The PDK used here is ASAP7 with modified .lib files: the timing, capacitance and power values were changed, while the .lef, .gds and wire RC files are unchanged. All results below are for the modified .lib, and differ from what the original PDK gives.

### src/rtl/apb_pkg.sv
// Shared types for the APB command master: FSM state encoding and
// command/response records at the default bus widths.
package apb_pkg;

  localparam int unsigned ADDR_W_DEF = 5;
  localparam int unsigned DATA_W_DEF = 32;

  typedef enum logic [1:0] {
    IDLE,
    SETUP,
    ACCESS,
    RESP
  } apb_state_e;

  typedef struct packed {
    logic                  write;
    logic [ADDR_W_DEF-1:0] addr;
    logic [DATA_W_DEF-1:0] wdata;
  } apb_cmd_t;

  typedef struct packed {
    logic [DATA_W_DEF-1:0] rdata;
    logic                  err;
  } apb_rsp_t;

endpackage

### src/rtl/apb_cmd_master.sv
// APB3 initiator: valid/ready command stream in, registered APB transfer out,
// read data/error on a response stream. Optional ACCESS timeout: APB_TIMEOUT_EN.
module apb_cmd_master
  import apb_pkg::*;
#(
  parameter int unsigned ADDR_W      = ADDR_W_DEF,
  parameter int unsigned DATA_W      = DATA_W_DEF,
  parameter int unsigned TIMEOUT_CYC = 255
) (
  input  logic              clk,
  input  logic              rst,
  input  logic              cmd_valid,
  output logic              cmd_ready,
  input  logic              cmd_write,
  input  logic [ADDR_W-1:0] cmd_addr,
  input  logic [DATA_W-1:0] cmd_wdata,
  output logic              rsp_valid,
  input  logic              rsp_ready,
  output logic [DATA_W-1:0] rsp_rdata,
  output logic              rsp_err,
  output logic              apb_psel,
  output logic              apb_penable,
  output logic              apb_pwrite,
  output logic [ADDR_W-1:0] apb_paddr,
  output logic [DATA_W-1:0] apb_pwdata,
  input  logic [DATA_W-1:0] apb_prdata,
  input  logic              apb_pready,
  input  logic              apb_pslverr
);

  apb_state_e state_q, state_d;
  logic       accept;
  logic       timeout_hit;

  // cmd_ready is a flop, so the first cycle after reset is IDLE but not yet ready
  assign accept = (state_q == IDLE) && cmd_valid && cmd_ready;

`ifdef APB_TIMEOUT_EN
  localparam int unsigned CNT_W = $clog2(TIMEOUT_CYC + 1);

  logic [CNT_W-1:0] to_cnt_q;

  // Fires on the TIMEOUT_CYC-th waited ACCESS cycle; a same-cycle pready wins
  assign timeout_hit = (state_q == ACCESS) && !apb_pready &&
                       (to_cnt_q == CNT_W'(TIMEOUT_CYC - 1));

  always_ff @(posedge clk or posedge rst) begin
    if (rst) begin
      to_cnt_q <= '0;
    end else if (state_q == SETUP) begin
      to_cnt_q <= '0;
    end else if ((state_q == ACCESS) && !apb_pready) begin
      to_cnt_q <= to_cnt_q + CNT_W'(1);
    end
  end
`else
  logic unused_timeout_cfg;

  assign unused_timeout_cfg = (TIMEOUT_CYC != 0);
  assign timeout_hit        = 1'b0;
`endif

  always_ff @(posedge clk or posedge rst) begin
    if (rst) begin
      state_q <= IDLE;
    end else begin
      state_q <= state_d;
    end
  end

  always_comb begin
    state_d = state_q;
    unique case (state_q)
      IDLE:    if (accept) state_d = SETUP;
      SETUP:   state_d = ACCESS;
      ACCESS:  if (apb_pready || timeout_hit) state_d = RESP;
      RESP:    if (rsp_ready) state_d = IDLE;
      default: state_d = IDLE;
    endcase
  end

  always_ff @(posedge clk or posedge rst) begin
    if (rst) begin
      cmd_ready   <= 1'b0;
      apb_psel    <= 1'b0;
      apb_penable <= 1'b0;
      apb_pwrite  <= 1'b0;
      apb_paddr   <= '0;
      apb_pwdata  <= '0;
      rsp_valid   <= 1'b0;
      rsp_rdata   <= '0;
      rsp_err     <= 1'b0;
    end else begin
      cmd_ready <= (state_d == IDLE);
      unique case (state_q)
        IDLE: begin
          if (accept) begin
            apb_psel   <= 1'b1;
            apb_pwrite <= cmd_write;
            apb_paddr  <= cmd_addr;
            apb_pwdata <= cmd_write ? cmd_wdata : '0;
          end
        end
        SETUP: begin
          apb_penable <= 1'b1;
        end
        ACCESS: begin
          if (apb_pready || timeout_hit) begin
            apb_psel    <= 1'b0;
            apb_penable <= 1'b0;
            apb_pwrite  <= 1'b0;
            apb_paddr   <= '0;
            apb_pwdata  <= '0;
            rsp_valid   <= 1'b1;
            rsp_rdata   <= (apb_pready && !apb_pwrite) ? apb_prdata : '0;
            rsp_err     <= apb_pready ? apb_pslverr : 1'b1;
          end
        end
        RESP: begin
          if (rsp_ready) begin
            rsp_valid <= 1'b0;
            rsp_rdata <= '0;
            rsp_err   <= 1'b0;
          end
        end
        default: ;
      endcase
    end
  end

endmodule

### config.mk
export PLATFORM = asap7
export DESIGN_NAME = apb_cmd_master
export DESIGN_NICKNAME = d
export VERILOG_FILES = /design/src/rtl/apb_pkg.sv /design/src/rtl/apb_cmd_master.sv
export SDC_FILE = /design/constraint.sdc
export NUM_CORES = 1
export LEC_CHECK = 0
export BC_NLDM_LIB_FILES = /design/modified/asap7sc7p5t_AO_RVT_FF_nldm_211120.lib /design/modified/asap7sc7p5t_INVBUF_RVT_FF_nldm_220122.lib /design/modified/asap7sc7p5t_OA_RVT_FF_nldm_211120.lib /design/modified/asap7sc7p5t_SIMPLE_RVT_FF_nldm_211120.lib /design/modified/asap7sc7p5t_SEQ_RVT_FF_nldm_220123.lib
export BUFFER_PORTS_ARGS = -buffer_cell BUFx3_ASAP7_75t_R
export CELL_PAD_IN_SITES_DETAIL_PLACEMENT = 1
export CELL_PAD_IN_SITES_GLOBAL_PLACEMENT = 2
export CORE_MARGIN = 0.5
export CORE_UTILIZATION = 25
export CORNER = BC
export CTS_BUF_LIST = BUFx2_ASAP7_75t_R BUFx4_ASAP7_75t_R BUFx8_ASAP7_75t_R
export DETAILED_ROUTE_END_ITERATION = 16
export GPL_ROUTABILITY_DRIVEN = 0
export HOLD_SLACK_MARGIN = 12.0
export PLACE_DENSITY = 0.74
export RECOVER_POWER = 50
export SYNTH_ARGS = -nofsm -noshare
export SYNTH_HDL_FRONTEND = slang
export SYNTH_SLANG_ARGS = --single-unit
### constraint.sdc
# times in ps, capacitances in fF
create_clock -name clk -period 425 [get_ports clk]
set_input_delay 42.5 -clock clk [delete_from_list [all_inputs] [get_ports clk]]
set_output_delay 42.5 -clock clk [all_outputs]
set_load 3 [all_outputs]
### asap7_excerpts/config.mk
# Some lines of asap7/config.mk
# The design's config.mk overrides what is set with ?=.
export DONT_USE_CELLS          = *x1p*_ASAP7* *xp*_ASAP7*
export DONT_USE_CELLS          += SDF* ICG*
export IO_PLACER_H             ?= M4
export IO_PLACER_V             ?= M5
export MIN_ROUTING_LAYER       ?= M2
export MIN_CLK_ROUTING_LAYER   ?= M4
export MAX_ROUTING_LAYER       ?= M7
### asap7_excerpts/tech.lef
# Some lines of asap7/lef/asap7_tech_1x_201209.lef
LAYER M2
  TYPE ROUTING ;
  DIRECTION HORIZONTAL ;
  WIDTH 0.018 ;
  PITCH 0.045 0.036 ;
END M2
LAYER M3
  TYPE ROUTING ;
  DIRECTION VERTICAL ;
  PITCH 0.036 ;
  WIDTH 0.018 ;
END M3
LAYER M4
  TYPE ROUTING ;
  DIRECTION HORIZONTAL ;
  PITCH 0.048 ;
  WIDTH 0.024 ;
END M4
LAYER M5
  TYPE ROUTING ;
  DIRECTION VERTICAL ;
  PITCH 0.048 ;
  WIDTH 0.024 ;
END M5
LAYER M6
  TYPE ROUTING ;
  DIRECTION HORIZONTAL ;
  PITCH 0.064 ;
  WIDTH 0.032 ;
END M6
LAYER M7
  TYPE ROUTING ;
  DIRECTION VERTICAL ;
  PITCH 0.064 ;
  WIDTH 0.032 ;
  TYPE ROUTING ;
  DIRECTION VERTICAL ;
END M7
# Some lines of asap7/lef/asap7sc7p5t_28_R_1x_220121a.lef
SITE asap7sc7p5t
  CLASS CORE ;
  SIZE 0.054 BY 0.270 ;
END asap7sc7p5t
### asap7_excerpts/setRC.tcl
# Some lines of asap7/setRC.tcl
# kohm/um and fF/um, for estimates until the routed wires are extracted.
set_layer_rc -layer M2 -resistance 4.62311E-02 -capacitance 1.84542E-01
set_layer_rc -layer M3 -resistance 3.63251E-02 -capacitance 1.53955E-01
set_layer_rc -layer M4 -resistance 2.03083E-02 -capacitance 1.89434E-01
set_layer_rc -layer M5 -resistance 1.93005E-02 -capacitance 1.71593E-01
set_layer_rc -layer M6 -resistance 1.18619E-02 -capacitance 1.76146E-01
set_layer_rc -layer M7 -resistance 1.25311E-02 -capacitance 1.47030E-01
set_wire_rc -signal -resistance 3.23151E-02 -capacitance 1.73323E-01
set_wire_rc -clock -resistance 5.13971E-02 -capacitance 1.44549E-01
### asap7_excerpts/modified/cells.lib
/* modified .lib: these are not the original PDK's values */
/* An excerpt, not the whole library; the values are the modified ones that the flow read. Cells:
   for some kinds of gate, the type with the most total area after synthesis of the first run. It
   also covers part of the worst setup path after synthesis of the first run. Some of that path's
   arcs have their delay table, with only the index points near the path's slews and loads. Where
   several tables fit an arc's edges, the slowest sets its delay; tables that set no delay on this
   path are left out. The other tables are samples, cut to their first index points. All files have
   the units and conditions of the first. Other cells, attributes and tables are omitted. */
/* /design/modified/asap7sc7p5t_AO_RVT_FF_nldm_211120.lib (modified) */
library (asap7sc7p5t_AO_RVT_FF_nldm_211120) {
  delay_model : table_lookup;
  capacitive_load_unit (1,ff);
  leakage_power_unit : "1pW";
  time_unit : "1ps";
  voltage_unit : "1V";
  input_threshold_pct_fall : 50;
  input_threshold_pct_rise : 50;
  nom_voltage : 0.77;
  output_threshold_pct_fall : 50;
  output_threshold_pct_rise : 50;
  slew_lower_threshold_pct_fall : 10;
  slew_lower_threshold_pct_rise : 10;
  slew_upper_threshold_pct_fall : 90;
  slew_upper_threshold_pct_rise : 90;
  lu_table_template (delay_template_7x7_x1) {
    variable_1 : input_net_transition;
    variable_2 : total_output_net_capacitance;
  }
  power_lut_template (power_template_7x7_x1) {
    variable_1 : input_transition_time;
    variable_2 : total_output_net_capacitance;
  }
  cell (AO21x1_ASAP7_75t_R) {
    area : 0.08748;
    leakage_power () {
      value : 43.468;
    }
    pin (Y) {
      direction : output;
      function : "(A1 * A2) + (B)";
      timing () {
        related_pin : "B";
        timing_sense : positive_unate;
        timing_type : combinational;
        when : "(!A1 * A2)";
        cell_fall (delay_template_7x7_x1) {
          index_1 ("10, 20");
          index_2 ("0.72, 1.44");
          values ( \
            "31.0744, 35.2908", \
            "35.1053, 39.3637" \
          );
        }
      }
      internal_power () {
        related_pin : "B";
        when : "(!A1 * !A2)";
        rise_power (power_template_7x7_x1) {
          index_1 ("5, 10, 20");
          index_2 ("0.72, 1.44");
          values ( \
            "0.112107, 0.117381", \
            "0.106724, 0.111064", \
            "0.103572, 0.107506" \
          );
        }
      }
    }
    pin (A1) {
      direction : input;
      capacitance : 0.477406;
    }
    pin (A2) {
      direction : input;
      capacitance : 0.488313;
    }
    pin (B) {
      direction : input;
      capacitance : 0.488537;
    }
  }
}
/* /design/modified/asap7sc7p5t_INVBUF_RVT_FF_nldm_220122.lib (modified) */
library (asap7sc7p5t_INVBUF_RVT_FF_nldm_211120) {
  lu_table_template (delay_template_7x7_x1) {
    variable_1 : input_net_transition;
    variable_2 : total_output_net_capacitance;
  }
  cell (BUFx2_ASAP7_75t_R) {
    area : 0.0729;
    leakage_power () {
      value : 40.0102;
    }
    pin (Y) {
      direction : output;
      function : "A";
      timing () {
        related_pin : "A";
        timing_sense : positive_unate;
        timing_type : combinational;
        cell_rise (delay_template_7x7_x1) {
          index_1 ("20, 40");
          index_2 ("2.88, 5.76, 11.52");
          values ( \
            "30.6523, 37.1196, 49.3764", \
            "36.6307, 43.1193, 55.4931" \
          );
        }
      }
    }
    pin (A) {
      direction : input;
      capacitance : 0.398159;
    }
  }
  cell (INVx1_ASAP7_75t_R) {
    area : 0.04374;
    leakage_power () {
      value : 22.5052;
    }
    pin (Y) {
      direction : output;
      function : "!A";
      timing () {
        related_pin : "A";
        timing_sense : negative_unate;
        timing_type : combinational;
        cell_rise (delay_template_7x7_x1) {
          index_1 ("5, 10");
          index_2 ("0.72, 1.44");
          values ( \
            "8.80318, 12.1505", \
            "11.3083, 15.0008" \
          );
        }
      }
    }
    pin (A) {
      direction : input;
      capacitance : 0.615344;
    }
  }
}
/* /design/modified/asap7sc7p5t_OA_RVT_FF_nldm_211120.lib (modified) */
library (asap7sc7p5t_OA_RVT_FF_nldm_211120) {
  lu_table_template (delay_template_7x7_x1) {
    variable_1 : input_net_transition;
    variable_2 : total_output_net_capacitance;
  }
  cell (OA211x2_ASAP7_75t_R) {
    area : 0.11664;
    leakage_power () {
      value : 51.6389;
    }
    pin (Y) {
      direction : output;
      function : "(A1 * B * C) + (A2 * B * C)";
      timing () {
        related_pin : "A1";
        timing_sense : positive_unate;
        timing_type : combinational;
        cell_rise (delay_template_7x7_x1) {
          index_1 ("5, 10");
          index_2 ("1.44, 2.88, 5.76");
          values ( \
            "26.909, 30.9185, 37.5406", \
            "28.8824, 32.7588, 39.4128" \
          );
        }
      }
    }
    pin (A1) {
      direction : input;
      capacitance : 0.470814;
    }
    pin (A2) {
      direction : input;
      capacitance : 0.496265;
    }
    pin (B) {
      direction : input;
      capacitance : 0.380205;
    }
    pin (C) {
      direction : input;
      capacitance : 0.389117;
    }
  }
}
/* /design/modified/asap7sc7p5t_SIMPLE_RVT_FF_nldm_211120.lib (modified) */
library (asap7sc7p5t_SIMPLE_RVT_FF_nldm_250407) {
  lu_table_template (delay_template_7x7) {
    variable_1 : input_net_transition;
    variable_2 : total_output_net_capacitance;
  }
  power_lut_template (power_template_7x7) {
    variable_1 : input_transition_time;
    variable_2 : total_output_net_capacitance;
  }
  cell (AND2x2_ASAP7_75t_R) {
    area : 0.08748;
    pin (Y) {
      direction : output;
      function : "(A * B)";
      timing () {
        related_pin : "A";
        timing_sense : positive_unate;
        timing_type : combinational;
        cell_fall (delay_template_7x7) {
          index_1 ("40, 80");
          index_2 ("1.44, 2.88");
          values ( \
            "41.8863, 45.8225", \
            "54.3418, 58.6065" \
          );
        }
      }
    }
    pin (A) {
      direction : input;
      capacitance : 0.497664;
    }
    pin (B) {
      direction : input;
      capacitance : 0.50777;
    }
  }
  cell (AND5x1_ASAP7_75t_R) {
    area : 0.11664;
    cell_leakage_power : 31.293;
    leakage_power () {
      value : 31.293;
    }
    pin (Y) {
      direction : output;
      function : "(A * B * C * D * E)";
      internal_power () {
        related_pin : "E";
        rise_power (power_template_7x7) {
          index_1 ("5, 10, 20");
          index_2 ("5.76, 11.52, 23.04");
          values ( \
            "0.238996, 0.240107, 0.234198", \
            "0.235185, 0.235591, 0.231311", \
            "0.230797, 0.232348, 0.226253" \
          );
        }
      }
    }
    pin (A) {
      direction : input;
      capacitance : 0.497887;
    }
    pin (B) {
      direction : input;
      capacitance : 0.458514;
    }
    pin (C) {
      direction : input;
      capacitance : 0.457271;
    }
    pin (D) {
      direction : input;
      capacitance : 0.456988;
    }
    pin (E) {
      direction : input;
      capacitance : 0.493156;
    }
  }
  cell (NAND2x1_ASAP7_75t_R) {
    area : 0.08748;
    cell_leakage_power : 37.9719;
    leakage_power () {
      value : 37.9719;
    }
    pin (Y) {
      direction : output;
      function : "(!A) + (!B)";
      timing () {
        related_pin : "B";
        timing_sense : negative_unate;
        timing_type : combinational;
        cell_rise (delay_template_7x7) {
          index_1 ("5, 10, 20");
          index_2 ("0.72, 1.44, 2.88");
          values ( \
            "7.22635, 9.64202, 14.2416", \
            "9.05249, 11.503, 16.1126", \
            "11.6536, 14.8944, 20.0272" \
          );
        }
      }
    }
    pin (A) {
      direction : input;
      capacitance : 1.15451;
    }
    pin (B) {
      direction : input;
      capacitance : 1.15619;
    }
  }
  cell (NOR3x1_ASAP7_75t_R) {
    area : 0.16038;
    cell_leakage_power : 32.0012;
    leakage_power () {
      value : 32.0012;
    }
    pin (Y) {
      direction : output;
      function : "(!A * !B * !C)";
      timing () {
        related_pin : "A";
        timing_sense : negative_unate;
        timing_type : combinational;
        cell_rise (delay_template_7x7) {
          index_1 ("5, 10");
          index_2 ("0.72, 1.44");
          values ( \
            "10.2166, 13.36", \
            "12.2916, 15.4771" \
          );
        }
      }
    }
    pin (A) {
      direction : input;
      capacitance : 1.24865;
    }
    pin (B) {
      direction : input;
      capacitance : 1.21495;
    }
    pin (C) {
      direction : input;
      capacitance : 1.18076;
    }
  }
  cell (OR3x1_ASAP7_75t_R) {
    area : 0.08748;
    cell_leakage_power : 49.5086;
    leakage_power () {
      value : 49.5086;
    }
    pin (Y) {
      direction : output;
      function : "(A) + (B) + (C)";
      timing () {
        related_pin : "A";
        timing_sense : positive_unate;
        timing_type : combinational;
        cell_rise (delay_template_7x7) {
          index_1 ("5, 10, 20");
          index_2 ("0.72, 1.44");
          values ( \
            "16.9754, 20.5124", \
            "19.3667, 22.9082", \
            "22.6331, 26.2256" \
          );
        }
      }
    }
    pin (A) {
      direction : input;
      capacitance : 0.679843;
    }
    pin (B) {
      direction : input;
      capacitance : 0.637714;
    }
    pin (C) {
      direction : input;
      capacitance : 0.672119;
    }
  }
  cell (TIEHIx1_ASAP7_75t_R) {
    area : 0.04374;
    cell_leakage_power : 0.423775;
    leakage_power () {
      value : 0.423775;
    }
    pin (H) {
      direction : output;
      function : "1";
    }
  }
}
/* /design/modified/asap7sc7p5t_SEQ_RVT_FF_nldm_220123.lib (modified) */
library (asap7sc7p5t_SEQ_RVT_FF_nldm_220123) {
  lu_table_template (delay_template_7x7) {
    variable_1 : input_net_transition;
    variable_2 : total_output_net_capacitance;
  }
  power_lut_template (passive_power_template_7x1) {
    variable_1 : input_transition_time;
  }
  cell (DFFASRHQNx1_ASAP7_75t_R) {
    area : 0.37908;
    leakage_power () {
      value : 144.91;
    }
    pin (QN) {
      direction : output;
      function : "IQN";
      timing () {
        related_pin : "CLK";
        timing_sense : non_unate;
        timing_type : rising_edge;
        cell_fall (delay_template_7x7) {
          index_1 ("5, 10, 20");
          index_2 ("2.88, 5.76, 11.52");
          values ( \
            "93.0456, 112.216, 143.132", \
            "96.1061, 115.271, 146.186", \
            "101.687, 120.853, 151.762" \
          );
        }
      }
    }
    pin (CLK) {
      direction : input;
      capacitance : 0.483026;
      internal_power () {
        when : "(!D * !RESETN * !SETN * !QN)";
        rise_power (passive_power_template_7x1) {
          index_1 ("5, 10");
          values ( \
            "0.197355, 0.194499" \
          );
        }
      }
    }
    pin (D) {
      direction : input;
      capacitance : 0.598492;
    }
    pin (RESETN) {
      direction : input;
      capacitance : 0.770793;
    }
    pin (SETN) {
      direction : input;
      capacitance : 1.11788;
    }
    ff (IQN,IQNN) {
      clear : "!SETN";
      clocked_on : "CLK";
      next_state : "!D";
      preset : "!RESETN";
    }
  }
}
The following results are with the modified .lib, not the original.
# The excerpt's cells in the synthesized netlist of the first run
# synth_cell_usage
cell_type	n	total_area_um2
DFFASRHQNx1	77	29.189
AO21x1	66	5.774
AND5x1	32	3.732
OA211x2	32	3.732
INVx1	79	3.455
BUFx2	25	1.822
AND2x2	2	0.175
NAND2x1	2	0.175
OR3x1	2	0.175
NOR3x1	1	0.160
TIEHIx1	1	0.044
types not in the excerpt (11)	28	3.324
all cells	347	51.759

# Slew, load and delay along the worst setup path after synthesis of the first run
# No wires, ideal clock.
# synth_launch
path_kind	reg-to-reg
launch_clk_at_ps	0.0
# synth_path_arcs
cell_type	pins	edge_in_out	input_transition_ps	fanout	load_fF	cell_delay_ps	out_arrival_ps
DFFASRHQNx1	CLK -> QN	rise -> fall	0.0	5	3.03	91.0	91.0
AND2x2	A -> Y	fall -> fall	54.9	1	0.49	43.8	134.8
AO21x1	B -> Y	fall -> fall	11.3	1	1.16	34.1	169.0
NAND2x1	B -> Y	fall -> rise	19.2	5	2.17	17.2	186.2
BUFx2	A -> Y	rise -> rise	23.1	10	4.88	36.1	222.3
AO21x1	A2 -> Y	rise -> rise	28.0	1	0.60	32.1	254.4
# synth_path_end
arrival_time_ps	254.4
t_required_ps	394.4
path_slack_ps	140.0

The following results are with the modified .lib, not the original.
==> metrics.md, run 1 <==
| Metric | Value |
|---|---|
| I/O Pins | 151 |
| Crit start category | register |
| Die area | 237 µm² |
| Post-CTS resize count | 0 |
| Crit Path Class | reg2reg |
| CP max-delay cell | DFFASRHQNx1 |
| CTS HTree Levels | 3 |
| Final Hold Viols | 0 |
| TritonRoute pass-1 iters | 4 |
| Synth Instances | 347 |
| CP arrival | approximately 470 ps |
| CORE AREA | roughly 200 µm² |
| Grt total ovfl | 0 |
| CTS sink cnt | 77 |
| Slew Limit Headroom | 31.1% |
| DR vias/cell | a little over 6 |
| Post-DP HPWL | 956 µm |
| Setup bufs post-CTS | 0 |
| Tot Pwr | 0.00104 W |
| Avg Inst Size Synth | 0.149 µm² |
| Place WS | 24.9 ps |
| Hold Crit Class | in2reg |
| Yosys warning count | 1 |
| Most used DFF post-synth | DFFASRHQNx1 |
| Final Critical Period | 398 ps |
| Fillers | 1289 |
| Hold slack | 20.8 ps |
| Drt drc | 0 |
| # rows | 53 |
| #FFs+latches synth | 77 |
| Sequential cell area fraction in the yosys report | between 50% and 60% |
| Crit share post-route | 93.7% |
| Ratio of cells with drive above 1 in the final layout | between 40% and 50% |
| Initial Utilization | about 25% |
| All-Layer GR Usage | 7.63% |
| Crit-path max FO | 39 |
| Netlist Area Pre-Place | 51.8 µm² |
| Nets | just over 700 |
| Number of max-cap violations | 0 |
| TritonCTS clock tree | done |
| Area grow syn2layout | 46.8% |
| Max Fclk | between 2 and 3 GHz |
| Pwr per Cell Area | 13700 mW/mm² |
| Worst-Skew Late Latency | roughly 74 ps |
| # diodes | 0 |
| Worst Clk Skew | approximately 4.0 ps |
| Port Buffers | 150 |
| Setup crit end kind | register |
| Static Leak | 20.4 nW |
| Final setup TNS | 0 ps |
| Worst setup margin | 26.6 ps |
| Distinct cells, synth | 22 |
| Antenna-violating nets left | 0 |
| Max-slew violation count | 0 |
| Peak VDD IR | 2.67 mV |
| CTS Buf Count | 9 |
| Cts hold-fix bufs | between 70 and 80 |
| CP delay by family, top | simple AND/OR/NAND/NOR gates |
| Drt wl/cell | 1.94 µm |
| # setup viols final | 0 |
| Via count | 4541 |
| Clock slew seen by the registers of the worst setup and hold paths | 29 ps |
| Root Buffer | BUFx4 |
| Critical path cell sequence | INVx4, AND3x4, NOR2x2, AO22x1 |
| Post-synth ARST share | 100% |
| Max Root-Sink Buffers | 2 |
| First-pass GRT wire length | 2260 µm |
| Vias in the first global route | 4502 |
| Die Span X | 15.4 µm |
| Slowest stage delay, CP | 129 ps |
| RSZ-0062 raised after global routing | false |
| DRT iter0 DRCs | 139 |
| WP data required | slightly below 500 ps |
| Status | completed |
| Largest net degree at the start of global routing | 46 |
| Worst-margin pin slew | about 220 ps |
| Worst Path Buf+Inv | 1 |
| Post-detailed-routing wire length | 1460 µm |
| Die H | 15.4 µm |
-- sequential cells by signal (all words and copies together) (netlist names) --
register,count
apb_pwdata,32
rsp_rdata,32
apb_paddr,5
state_q,2
apb_penable,1
apb_psel,1
apb_pwrite,1
cmd_ready,1
rsp_err,1
rsp_valid,1
-- through the flow --
step	util, %	cells	instance area (µm²)
2_1_floorplan	-	423	55.1
3_3_place_gp	33.8	653	69.3
3_5_place_dp	33.8	653	69.3
4_1_cts	37.4	748	76.6
5_1_grt	37.1	749	76.0
6_report	37.1	749	76.0
-- where the power goes --
group | total, W | switching (W) | internal [W]
Sequential | 0.000280 | 0.0000378 | 0.000243
Clock | 0.000152 | 0.0000962 | 0.0000554
Combinational | 0.000608 | 0.000353 | 0.000255
Total | 0.00104 | 0.000487 | 0.000553
-- cell type report --
| type | instances | area (µm²) | area share (%) |
|---|---|---|---|
| sequential | 77 | 29.2 | 38.4 |
| tap | 106 | 3.09 | 4.07 |
| inverter | 81 | 3.60 | 4.74 |
| timing repair buffer | 237 | 19.0 | 25.0 |
| clock buffer | 10 | 1.02 | 1.34 |
| multi-input combinational | 155 | 16.2 | 21.4 |
| tie | 77 | 3.37 | 4.43 |
| clock inverter | 6 | 0.481 | 0.633 |
-- per-layer routing --
metal / routed length [µm] / GRT usage [%] / part of all wire (%) / vias to the layer above
M4: 157 / 2.51 / 11 / 71
M7: 0 / 0 / 0 / -
M5: 56 / 2.57 / 3.8 / 0
M2: 562 / 17.6 / 39 / 2464
M6: 0 / 0 / 0 / 0
M3: 679 / 14.7 / 47 / 316
M1: - / - / - / 1690
-- tightest hold or removal path, cell delays in order --
cell and delay, ps:
BUFx2 16, BUFx3 18, BUFx2 20, AO22x1 29
-- final timing paths --
kind / startpoint / endpoint / slack [ps] / cells after the start
setup / recovery: state_q[1] / apb_paddr[0] / 27 / 4
hold / removal: cmd_addr[4] / apb_paddr[4] / 21 / 4
setup reg to reg: state_q[1] / apb_paddr[0] / 27 / 4
hold reg to reg: apb_psel / apb_psel / 74 / 1
max in group asynchronous: rst / rsp_rdata[1] / 311 / 5
min in group asynchronous: rst / apb_pwdata[7] / 44 / 5
-- cells in the mapped netlist (all sizes together) (2+ instances only) --
| master | instances | area, µm² |
|---|---|---|
| AND5 | 32 | 3.73 |
| AO22 | 8 | 1.05 |
| OA211 | 32 | 3.73 |
| INV | 81 | 3.60 |
| AO21 | 66 | 5.77 |
| NAND2 | 2 | 0.175 |
| DFFASRHQN | 77 | 29.2 |
| OA21 | 4 | 0.408 |
| BUF | 33 | 2.70 |
| OR3 | 2 | 0.175 |
| OAI21 | 2 | 0.233 |
| AND2 | 2 | 0.175 |
-- cell families (layout without fill, tap and decap cells) --
group | after synthesis | after routing | synth area share (%)
DFF | 77 | 77 | 56.4
AOI/OAI and AO/OA | 113 | 113 | 21.9
buffers and inverters | 114 | 334 | 12.2
and+or+nand+nor | 42 | 42 | 9.44
other | 1 | 77 | 0.0845
-- layout by cell type, fill, tap and decap left out, types with 2 or more instances in the layout --
cell type and n:
AND2x2 2, AND5x1 32, AO21x1 66, AO22x1 8
BUFx2 117, BUFx3 120, BUFx4 10, DFFASRHQNx1 77
INVx1 79, INVx2 3, INVx4 3, NAND2x1 2
OA211x2 32, OA21x2 4, OAI21x1 2, OR3x1 2
TIEHIx1 77
No activity file was read; power rests on OpenSTA's default activity.
==> run 2: changes to the inputs <==
--- a/config.mk
+++ b/config.mk
@@ -16,7 +16,7 @@
 export DETAILED_ROUTE_END_ITERATION = 16
 export GPL_ROUTABILITY_DRIVEN = 0
 export HOLD_SLACK_MARGIN = 12.0
-export PLACE_DENSITY = 0.74
+export PLACE_DENSITY = 0.76
 export RECOVER_POWER = 50
 export SYNTH_ARGS = -nofsm -noshare
 export SYNTH_HDL_FRONTEND = slang
==> constraint.sdc (replaced) <==
# times in ps, capacitances in fF
create_clock -name clk -period 340 [get_ports clk]
set_input_delay 34 -clock clk [delete_from_list [all_inputs] [get_ports clk]]
set_output_delay 34 -clock clk [all_outputs]
set_load 5 [all_outputs]
The following results are with the modified .lib, not the original.
==> run 2 against run 1 <==
Fmax rose by 26%. Highest routed layer unchanged. Hold slack got worse by 2.2 ps. Final area rose by 1.8%. Critical path depth did not move. Sequential share of layout area fell by 0.67 points. First-iteration DRC count fell by 60%. Cell count rose by 1.7%. Largest cell class unchanged. Non-clock buffer count rose by 14. Combinational power rose by 47%. Wire length rose by 0.69%. Critical path type unchanged.
==> metrics.md, run 2 (synthesis gave the netlist of run 1 again) <==
| Metric | Value |
|---|---|
| Status | completed |
| Drt drc | 0 (unchanged) |
| Post-route cell area | 77.4 µm² (+1.8%) |
| Nets | 728 (+2.0%) |
| Worst-margin pin slew | 175 ps (-45.1 ps) |
| TritonRoute pass-1 iters | 3 (-1) |
| RR Startpoint | state_q[0] |
| Via count | 4570 (+0.64%) |
| CP max-delay cell | DFFASRHQNx1 |
| CTS HTree Levels | 3 (unchanged) |
| Worst Clk Skew | 4.16 ps (+0.125 ps) |
| DR vias/cell | 6.00 (-1.1%) |
| CTS Buf Count | 9 (unchanged) |
| Static Leak | 20.9 nW (+2.8%) |
| Setup crit end kind | register |
| Grt total ovfl | 0 (unchanged) |
| Final Critical Period | 317 ps (-81.1 ps) |
| Post-CTS resize count | 0 (unchanged) |
| # rows | 53 (unchanged) |
| Crit-path max FO | 18 (-54%) |
| Top Layer Used | M5 |
| RSZ-0062 raised after global routing | false |
| Die area | 237 µm² (unchanged) |
| CP startpoint | state_q[0] |
| Post-DP HPWL | 977 µm (+2.2%) |
| Critical path cell sequence | AND4x2, BUFx3, OA211x2, AO21x1 |
| R2r endpoint | apb_pwdata[3] |
| WL M4 | 158 µm (+0.64%) |
| I/O Pins | 151 (unchanged) |
| Area grow syn2layout | 49.5% |
| Most frequent cells in the layout | 128 x BUFx3, 118 x BUFx2, 79 x INVx1, 77 x DFFASRHQNx1, 77 x TIEHIx1 |
| Slew Limit Headroom | 45.2% (+14 points) |
| Leading registers by flop count | apb_pwdata x32, rsp_rdata x32, apb_paddr x5 |
| Placed inst area | 70.1 µm² (+1.2%) |
| Root Buffer | BUFx4 |
| Peak VDD IR | 3.08 mV (+16%) |
| Antenna-violating nets left | 0 (unchanged) |
| CORE AREA | 205 µm² (unchanged) |
| Final setup TNS | 0 ps (unchanged) |
| Crit Path Class | reg2reg |
| Crit path depth | 4 (unchanged) |
| All-Layer GR Usage | 7.66% (+0.029 points) |
| R2R setup slack | 23 ps (-4 ps) |
| TritonCTS clock tree | done |
| WL M3 | 693 µm (+2.1%) |
| # diodes | 0 (unchanged) |
| Crit start category | register |
| Final Hold Viols | 0 (unchanged) |
| Initial Utilization | 25.3% (unchanged) |
| Slowest stage delay, CP | 112 ps (-18 ps) |
| Pwr per Cell Area | 18300 mW/mm² (+34%) |
| Post-detailed-routing wire length | 1470 µm (+0.69%) |
| Drt wl/cell | 1.92 µm (-1.0%) |
| Vias in the first global route | 4526 (+0.53%) |
| Cts hold-fix bufs | 82 (+3.8%) |
| Worst-Skew Late Latency | 74 ps (about the same) |
| Fillers | 1287 (-0.16%) |
| DRT iter0 DRCs | 55 (-60%) |
| WP data required | 389 ps (-103 ps) |
| Max-slew violation count | 0 (unchanged) |
| Port Buffers | 150 (unchanged) |
| CP delay by family, top | flip-flops |
| Number of max-cap violations | 0 (unchanged) |
| Clock slew seen by the registers of the worst setup and hold paths | 29 ps (about the same) |
| Die Span X | 15.4 µm (unchanged) |
| Max Fclk | 3.15 GHz (+26%) |
| Worst Path Buf+Inv | 1 (unchanged) |
| Die H | 15.4 µm (unchanged) |
| # setup viols final | 0 (unchanged) |
| Max Root-Sink Buffers | 2 (unchanged) |
| Crit share post-route | 93.3% (-0.41 points) |
| Reg2Reg Depth | 4 (unchanged) |
| Setup bufs post-CTS | 0 (unchanged) |
| Commonest non-fill, non-tap cell in the layout | BUFx3 |
| CTS sink cnt | 77 (unchanged) |
| Largest net degree at the start of global routing | 40 (-13%) |
| First-pass GRT wire length | 2260 µm (unchanged) |
| Hold Crit Class | in2reg |
| Ratio of cells with drive above 1 in the final layout | 47.3% (+1.1 points) |
| CP arrival | 367 ps (-99 ps) |
| Worst Setup EP | apb_pwdata[3] |
| DRT M2 WL | 570 µm (+1.4%) |
==> run 2: changes by cell type in the layout (fill, tap and decap cells not counted) <==
cell,previous run,this run
BUFx2,117,118
INVx4,3,2
BUFx6f,0,5
INVx2,3,4
BUFx3,120,128
INVx6,1,0
==> run 2: layer usage <==
metal | global-route usage, % | vias up
M5 | 2.20 | 0
M2 | 17.6 | 2517
M1 | - | 1717
M7 | 0 | -
M4 | 2.67 | 63
M6 | 0 | 0
M3 | 15.0 | 273
==> run 2: area by class of cell <==
| class | count | area [µm²] | area share, % |
|---|---|---|---|
| clock buffers | 10 | 1.02 | 1.32 |
| clock inverters | 5 | 0.335 | 0.433 |
| inverters | 81 | 3.60 | 4.66 |
| multi-input cells | 155 | 16.2 | 21.0 |
| flip-flops and latches | 77 | 29.2 | 37.7 |
| well taps | 106 | 3.09 | 4.00 |
| tie cells | 77 | 3.37 | 4.35 |
| repair buffers | 251 | 20.5 | 26.5 |
==> run 2: worst register-to-register path: stages, from the launching register on <==
cell and delay [ps]:
DFFASRHQNx1 112, AND4x2 69, BUFx3 44, OA211x2 44, AO21x1 25
==> run 2: stage by stage <==
stage	setup slack, ps	power [W]	cells	hold slack [ps]	util [%]
4_1_cts	20.2	0.00145	757	12.7	37.8
2_1_floorplan	49.3	0.000987	423	38.0	-
3_3_place_gp	34.3	0.00124	660	51.2	34.3
3_5_place_dp	27.4	0.00125	660	50.9	34.3
6_report	22.6	0.00142	762	18.6	37.8
5_1_grt	6.78	0.00149	762	11.7	37.8
==> run 2: worst min-delay path by stage <==
stage,startpoint,to,slack [ps],cells after the start
finish,cmd_addr[0],apb_paddr[0],19,4
global route,cmd_addr[0],apb_paddr[0],12,4
CTS,cmd_addr[2],apb_paddr[2],13,4
detailed placement,rst,apb_penable,51,2
global placement,rst,apb_penable,51,2
floorplan,rsp_ready,state_q[0],38,2
==> run 2: report_power, final <==
group	total, W	internal (W)	switching, W
clock	0.000178	0.0000654	0.000113
combinational	0.000891	0.000341	0.000550
sequential	0.000349	0.000303	0.0000464
total	0.00142	0.000710	0.000709
==> run 3: changes to the inputs <==
--- a/config.mk
+++ b/config.mk
@@ -5,6 +5,7 @@
 export SDC_FILE = /design/constraint.sdc
 export NUM_CORES = 1
 export LEC_CHECK = 0
+export ABC_AREA = 1
 export BC_NLDM_LIB_FILES = /design/modified/asap7sc7p5t_AO_RVT_FF_nldm_211120.lib /design/modified/asap7sc7p5t_INVBUF_RVT_FF_nldm_220122.lib /design/modified/asap7sc7p5t_OA_RVT_FF_nldm_211120.lib /design/modified/asap7sc7p5t_SIMPLE_RVT_FF_nldm_211120.lib /design/modified/asap7sc7p5t_SEQ_RVT_FF_nldm_220123.lib
 export BUFFER_PORTS_ARGS = -buffer_cell BUFx3_ASAP7_75t_R
 export CELL_PAD_IN_SITES_DETAIL_PLACEMENT = 1
@@ -16,7 +17,7 @@
 export DETAILED_ROUTE_END_ITERATION = 16
 export GPL_ROUTABILITY_DRIVEN = 0
 export HOLD_SLACK_MARGIN = 12.0
-export PLACE_DENSITY = 0.76
+export PLACE_DENSITY = 0.73
 export RECOVER_POWER = 50
 export SYNTH_ARGS = -nofsm -noshare
 export SYNTH_HDL_FRONTEND = slang
The following results are with the modified .lib, not the original.
==> run 3 against run 2 <==
The run now ends with slew limit unresolved. Combinational power is 38% higher. Core utilization shrank 0.85 points. Largest cell class is now multi-input combinational cells. Clock-buffer cell count stayed put. Non-clock buffer count is 80 higher. Clock power hardly changed. Hold slack got worse by 2.6 ps.
==> metrics.md, run 3 <==
| Metric | Value |
|---|---|
| Worst-Skew Late Latency | 75 ps (about the same) |
| DR vias/cell | 5.32 (-11%) |
| WL M4 | 98 µm (-38%) |
| Netlist Area Pre-Place | 72.2 µm² (+39%) |
| Root Buffer | BUFx4 |
| Die area | 324 µm² (+37%) |
| Crit share post-route | 92.6% (-0.71 points) |
| Port Buffers | 150 (unchanged) |
| Crit start category | register |
| CORE AREA | 283 µm² (+38%) |
| Worst setup margin | 25.1 ps (+2.41 ps) |
| Simple-gate area share of the yosys netlist | 44.8% (+35 points) |
| TritonCTS clock tree | done |
| Pwr per Cell Area | 16700 mW/mm² (-9.1%) |
| Leading registers by flop count | apb_pwdata x32, rsp_rdata x32, apb_paddr x5 |
| Grt total ovfl | 0 (unchanged) |
| Critical path cell sequence | BUFx3, NAND3x2, BUFx6f, NAND3x1, NAND2x1 |
| Worst Clk Skew | 3.67 ps (-0.484 ps) |
| Synth Instances | 548 (+58%) |
| CP max-delay cell | DFFASRHQNx1 |
| Drt wl/cell | 1.64 µm (-15%) |
| Post-synthesis compound-gate area fraction | 1.78% (-20 points) |
| Status | finished, violations left |
| Slew Limit Headroom | -0.848% (-46 points) |
| Static Leak | 29.3 nW (+40%) |
| WL M3 | 872 µm (+26%) |
| # rows | 62 (+17%) |
| Area grow syn2layout | 44.8% |
| Sequential cell area fraction in the yosys report | 40.5% (-16 points) |
| Final Hold Viols | 0 (unchanged) |
| #FFs+latches synth | 77 (unchanged) |
| Place WS | 20.3 ps (-7.16 ps) |
| Crit Path Class | reg2reg |
| Adder-Cell Fraction of Synth Area | 0% (unchanged) |
| Via count | 5649 (+24%) |
| Peak VDD IR | 3.69 mV (+20%) |
| Distinct cells, synth | 18 (-18%) |
| Max Fclk | 3.18 GHz (+0.77%) |
| Yosys top cell area share | 40.5% (-16 points) |
| Antenna-violating nets left | 0 (unchanged) |
| CP arrival | 366 ps (about the same) |
| TritonRoute pass-1 iters | 2 (-1) |
| First-pass GRT wire length | 2750 µm (+22%) |
| Most used DFF post-synth | DFFASRHQNx1 |
| CTS HTree Levels | 3 (unchanged) |
| Ratio of cells with drive above 1 in the final layout | 37.9% (-9.4 points) |
| Hold slack | 16.0 ps (-2.60 ps) |
| Commonest non-fill, non-tap cell in the layout | BUFx2 |
| Worst-margin pin slew | 323 ps (+147 ps) |
| Drt drc | 0 (unchanged) |
| DRT M2 WL | 702 µm (+23%) |
| Yosys warning count | 1 (unchanged) |
| Hold Crit Class | in2reg |
| All-Layer GR Usage | 6.83% (-0.83 points) |
| RSZ-0062 raised after global routing | false |
| CTS sink cnt | 77 (unchanged) |
| Max-slew violation count | 43 (+43) |
| Slowest stage delay, CP | 109 ps (-3 ps) |
| Avg Inst Size Synth | 0.132 µm² (-12%) |
| Dpl cells | 889 (+35%) |
| Crit-path max FO | 31 (+13) |
| # setup viols final | 0 (unchanged) |
| I/O Pins | 151 (unchanged) |
| Setup crit end kind | register |
| Die H | 18.0 µm (+17%) |
| Vias in the first global route | 5823 (+29%) |
| Post-detailed-routing wire length | 1740 µm (+19%) |
| # diodes | 0 (unchanged) |
| Post-synth ARST share | 100% (unchanged) |
| Final Critical Period | 315 ps (-2.41 ps) |
| Failing checks | slew limit |
| Initial Utilization | 25.5% (+0.23 points) |
| Top post-synthesis cells by area | DFFASRHQNx1 40%, NAND2x1 17%, NAND3x1 15% |
| Clock slew seen by the registers of the worst setup and hold paths | 28 ps (about the same) |
| CTS Buf Count | 9 (unchanged) |
| Main combinational cell family by area after synthesis | simple AND/OR/NAND/NOR gates |
| Most common cell in the netlist | NAND2x1 |
| Most frequent cells in the layout | 193 x BUFx2, 142 x INVx1, 142 x NAND2x1, 124 x BUFx3 |
| Synth cell count leaders | 143 x NAND2x1, 142 x INVx1, 77 x DFFASRHQNx1 |
| Max Root-Sink Buffers | 2 (unchanged) |
| WP data required | 391 ps (+2 ps) |
| Post-DP HPWL | 1170 µm (+20%) |
| Die Span X | 18.0 µm (+17%) |
| Final instance count without filler cells | 1061 (+39%) |
| Number of max-cap violations | 0 (unchanged) |
| Largest net degree at the start of global routing | 64 (+60%) |
| Final setup TNS | 0 ps (unchanged) |
| DRT iter0 DRCs | 67 (+22%) |
| Nets | 1010 (+39%) |
| Largest area contributor in the netlist | DFFASRHQNx1 |
| Xor and xnor fraction of the mapped netlist area | 0% (unchanged) |
-- run 3: path summary, 6_finish.rpt --
| path | startpoint | endpoint | slack (ps) | depth (start not counted) |
|---|---|---|---|---|
| worst max-delay path | state_q[0] | rsp_rdata[14] | 25 | 5 |
| worst min-delay path | cmd_write | apb_pwdata[27] | 16 | 6 |
| worst max register to register | state_q[0] | rsp_rdata[14] | 25 | 5 |
| worst min register to register | apb_psel | apb_psel | 73 | 1 |
| max in group asynchronous | rst | rsp_rdata[2] | 187 | 6 |
| min in group asynchronous | rst | apb_pwdata[1] | 32 | 6 |
-- run 3: cells by family (layout without fill, tap and decap cells) --
group | Yosys count | in the layout
compound gates | 11 | 11
buf+inv | 177 | 490
flops | 77 | 77
simple gates | 282 | 282
other cells | 1 | 77
-- run 3: through the flow --
| stage | area [µm²] | util (%) | power, W |
|---|---|---|---|
| 2_1_floorplan | 75.5 | - | 0.00127 |
| 3_3_place_gp | 92.3 | 32.6 | 0.00156 |
| 3_5_place_dp | 92.3 | 32.6 | 0.00156 |
| 4_1_cts | 105 | 37.1 | 0.00179 |
| 5_1_grt | 104 | 36.9 | 0.00183 |
| 6_report | 104 | 36.9 | 0.00174 |
-- run 3: report_power, final --
part | total [W] | internal, W | leakage, nW | switching (W)
clock | 0.000176 | 0.0000637 | 0.451 | 0.000113
sequential | 0.000335 | 0.000286 | 6.25 | 0.0000484
combinational | 0.00123 | 0.000409 | 22.6 | 0.000821
-- run 3: worst max-delay path: cells and delay by family, from the launching register on --
family,cells,cell delay (ps)
buf+inv,2,100
flops,1,109
simple gates,3,57
-- run 3: layer usage --
layer | vias up | track usage [%] | share of wire, %
M3 | 250 | 14.6 | 50
M5 | 0 | 2.11 | 3.7
M1 | 2271 | - | -
M7 | - | 0 | 0
M2 | 3027 | 14.6 | 40
M4 | 101 | 1.85 | 5.6
M6 | 0 | 0 | 0
-- run 3: repair_timing --
action / CTS / global route
hold buffers: 155 / 1
endpoints found under the setup margin: 0 / 14
gates resized for setup: 0 / 0
endpoints found under the hold margin: 123 / 1
setup buffers: 0 / 2
-- run 3: area by class of cell --
class / count / area, µm²
Fill cell: 1857 / 178
Multi-Input combinational cell: 293 / 33.7
Sequential cell: 77 / 29.2
Timing Repair Buffer: 331 / 27.0
Inverter: 145 / 6.43
Tap cell: 124 / 3.62
Tie cell: 77 / 3.37
Clock buffer: 10 / 1.02
Clock inverter: 4 / 0.248
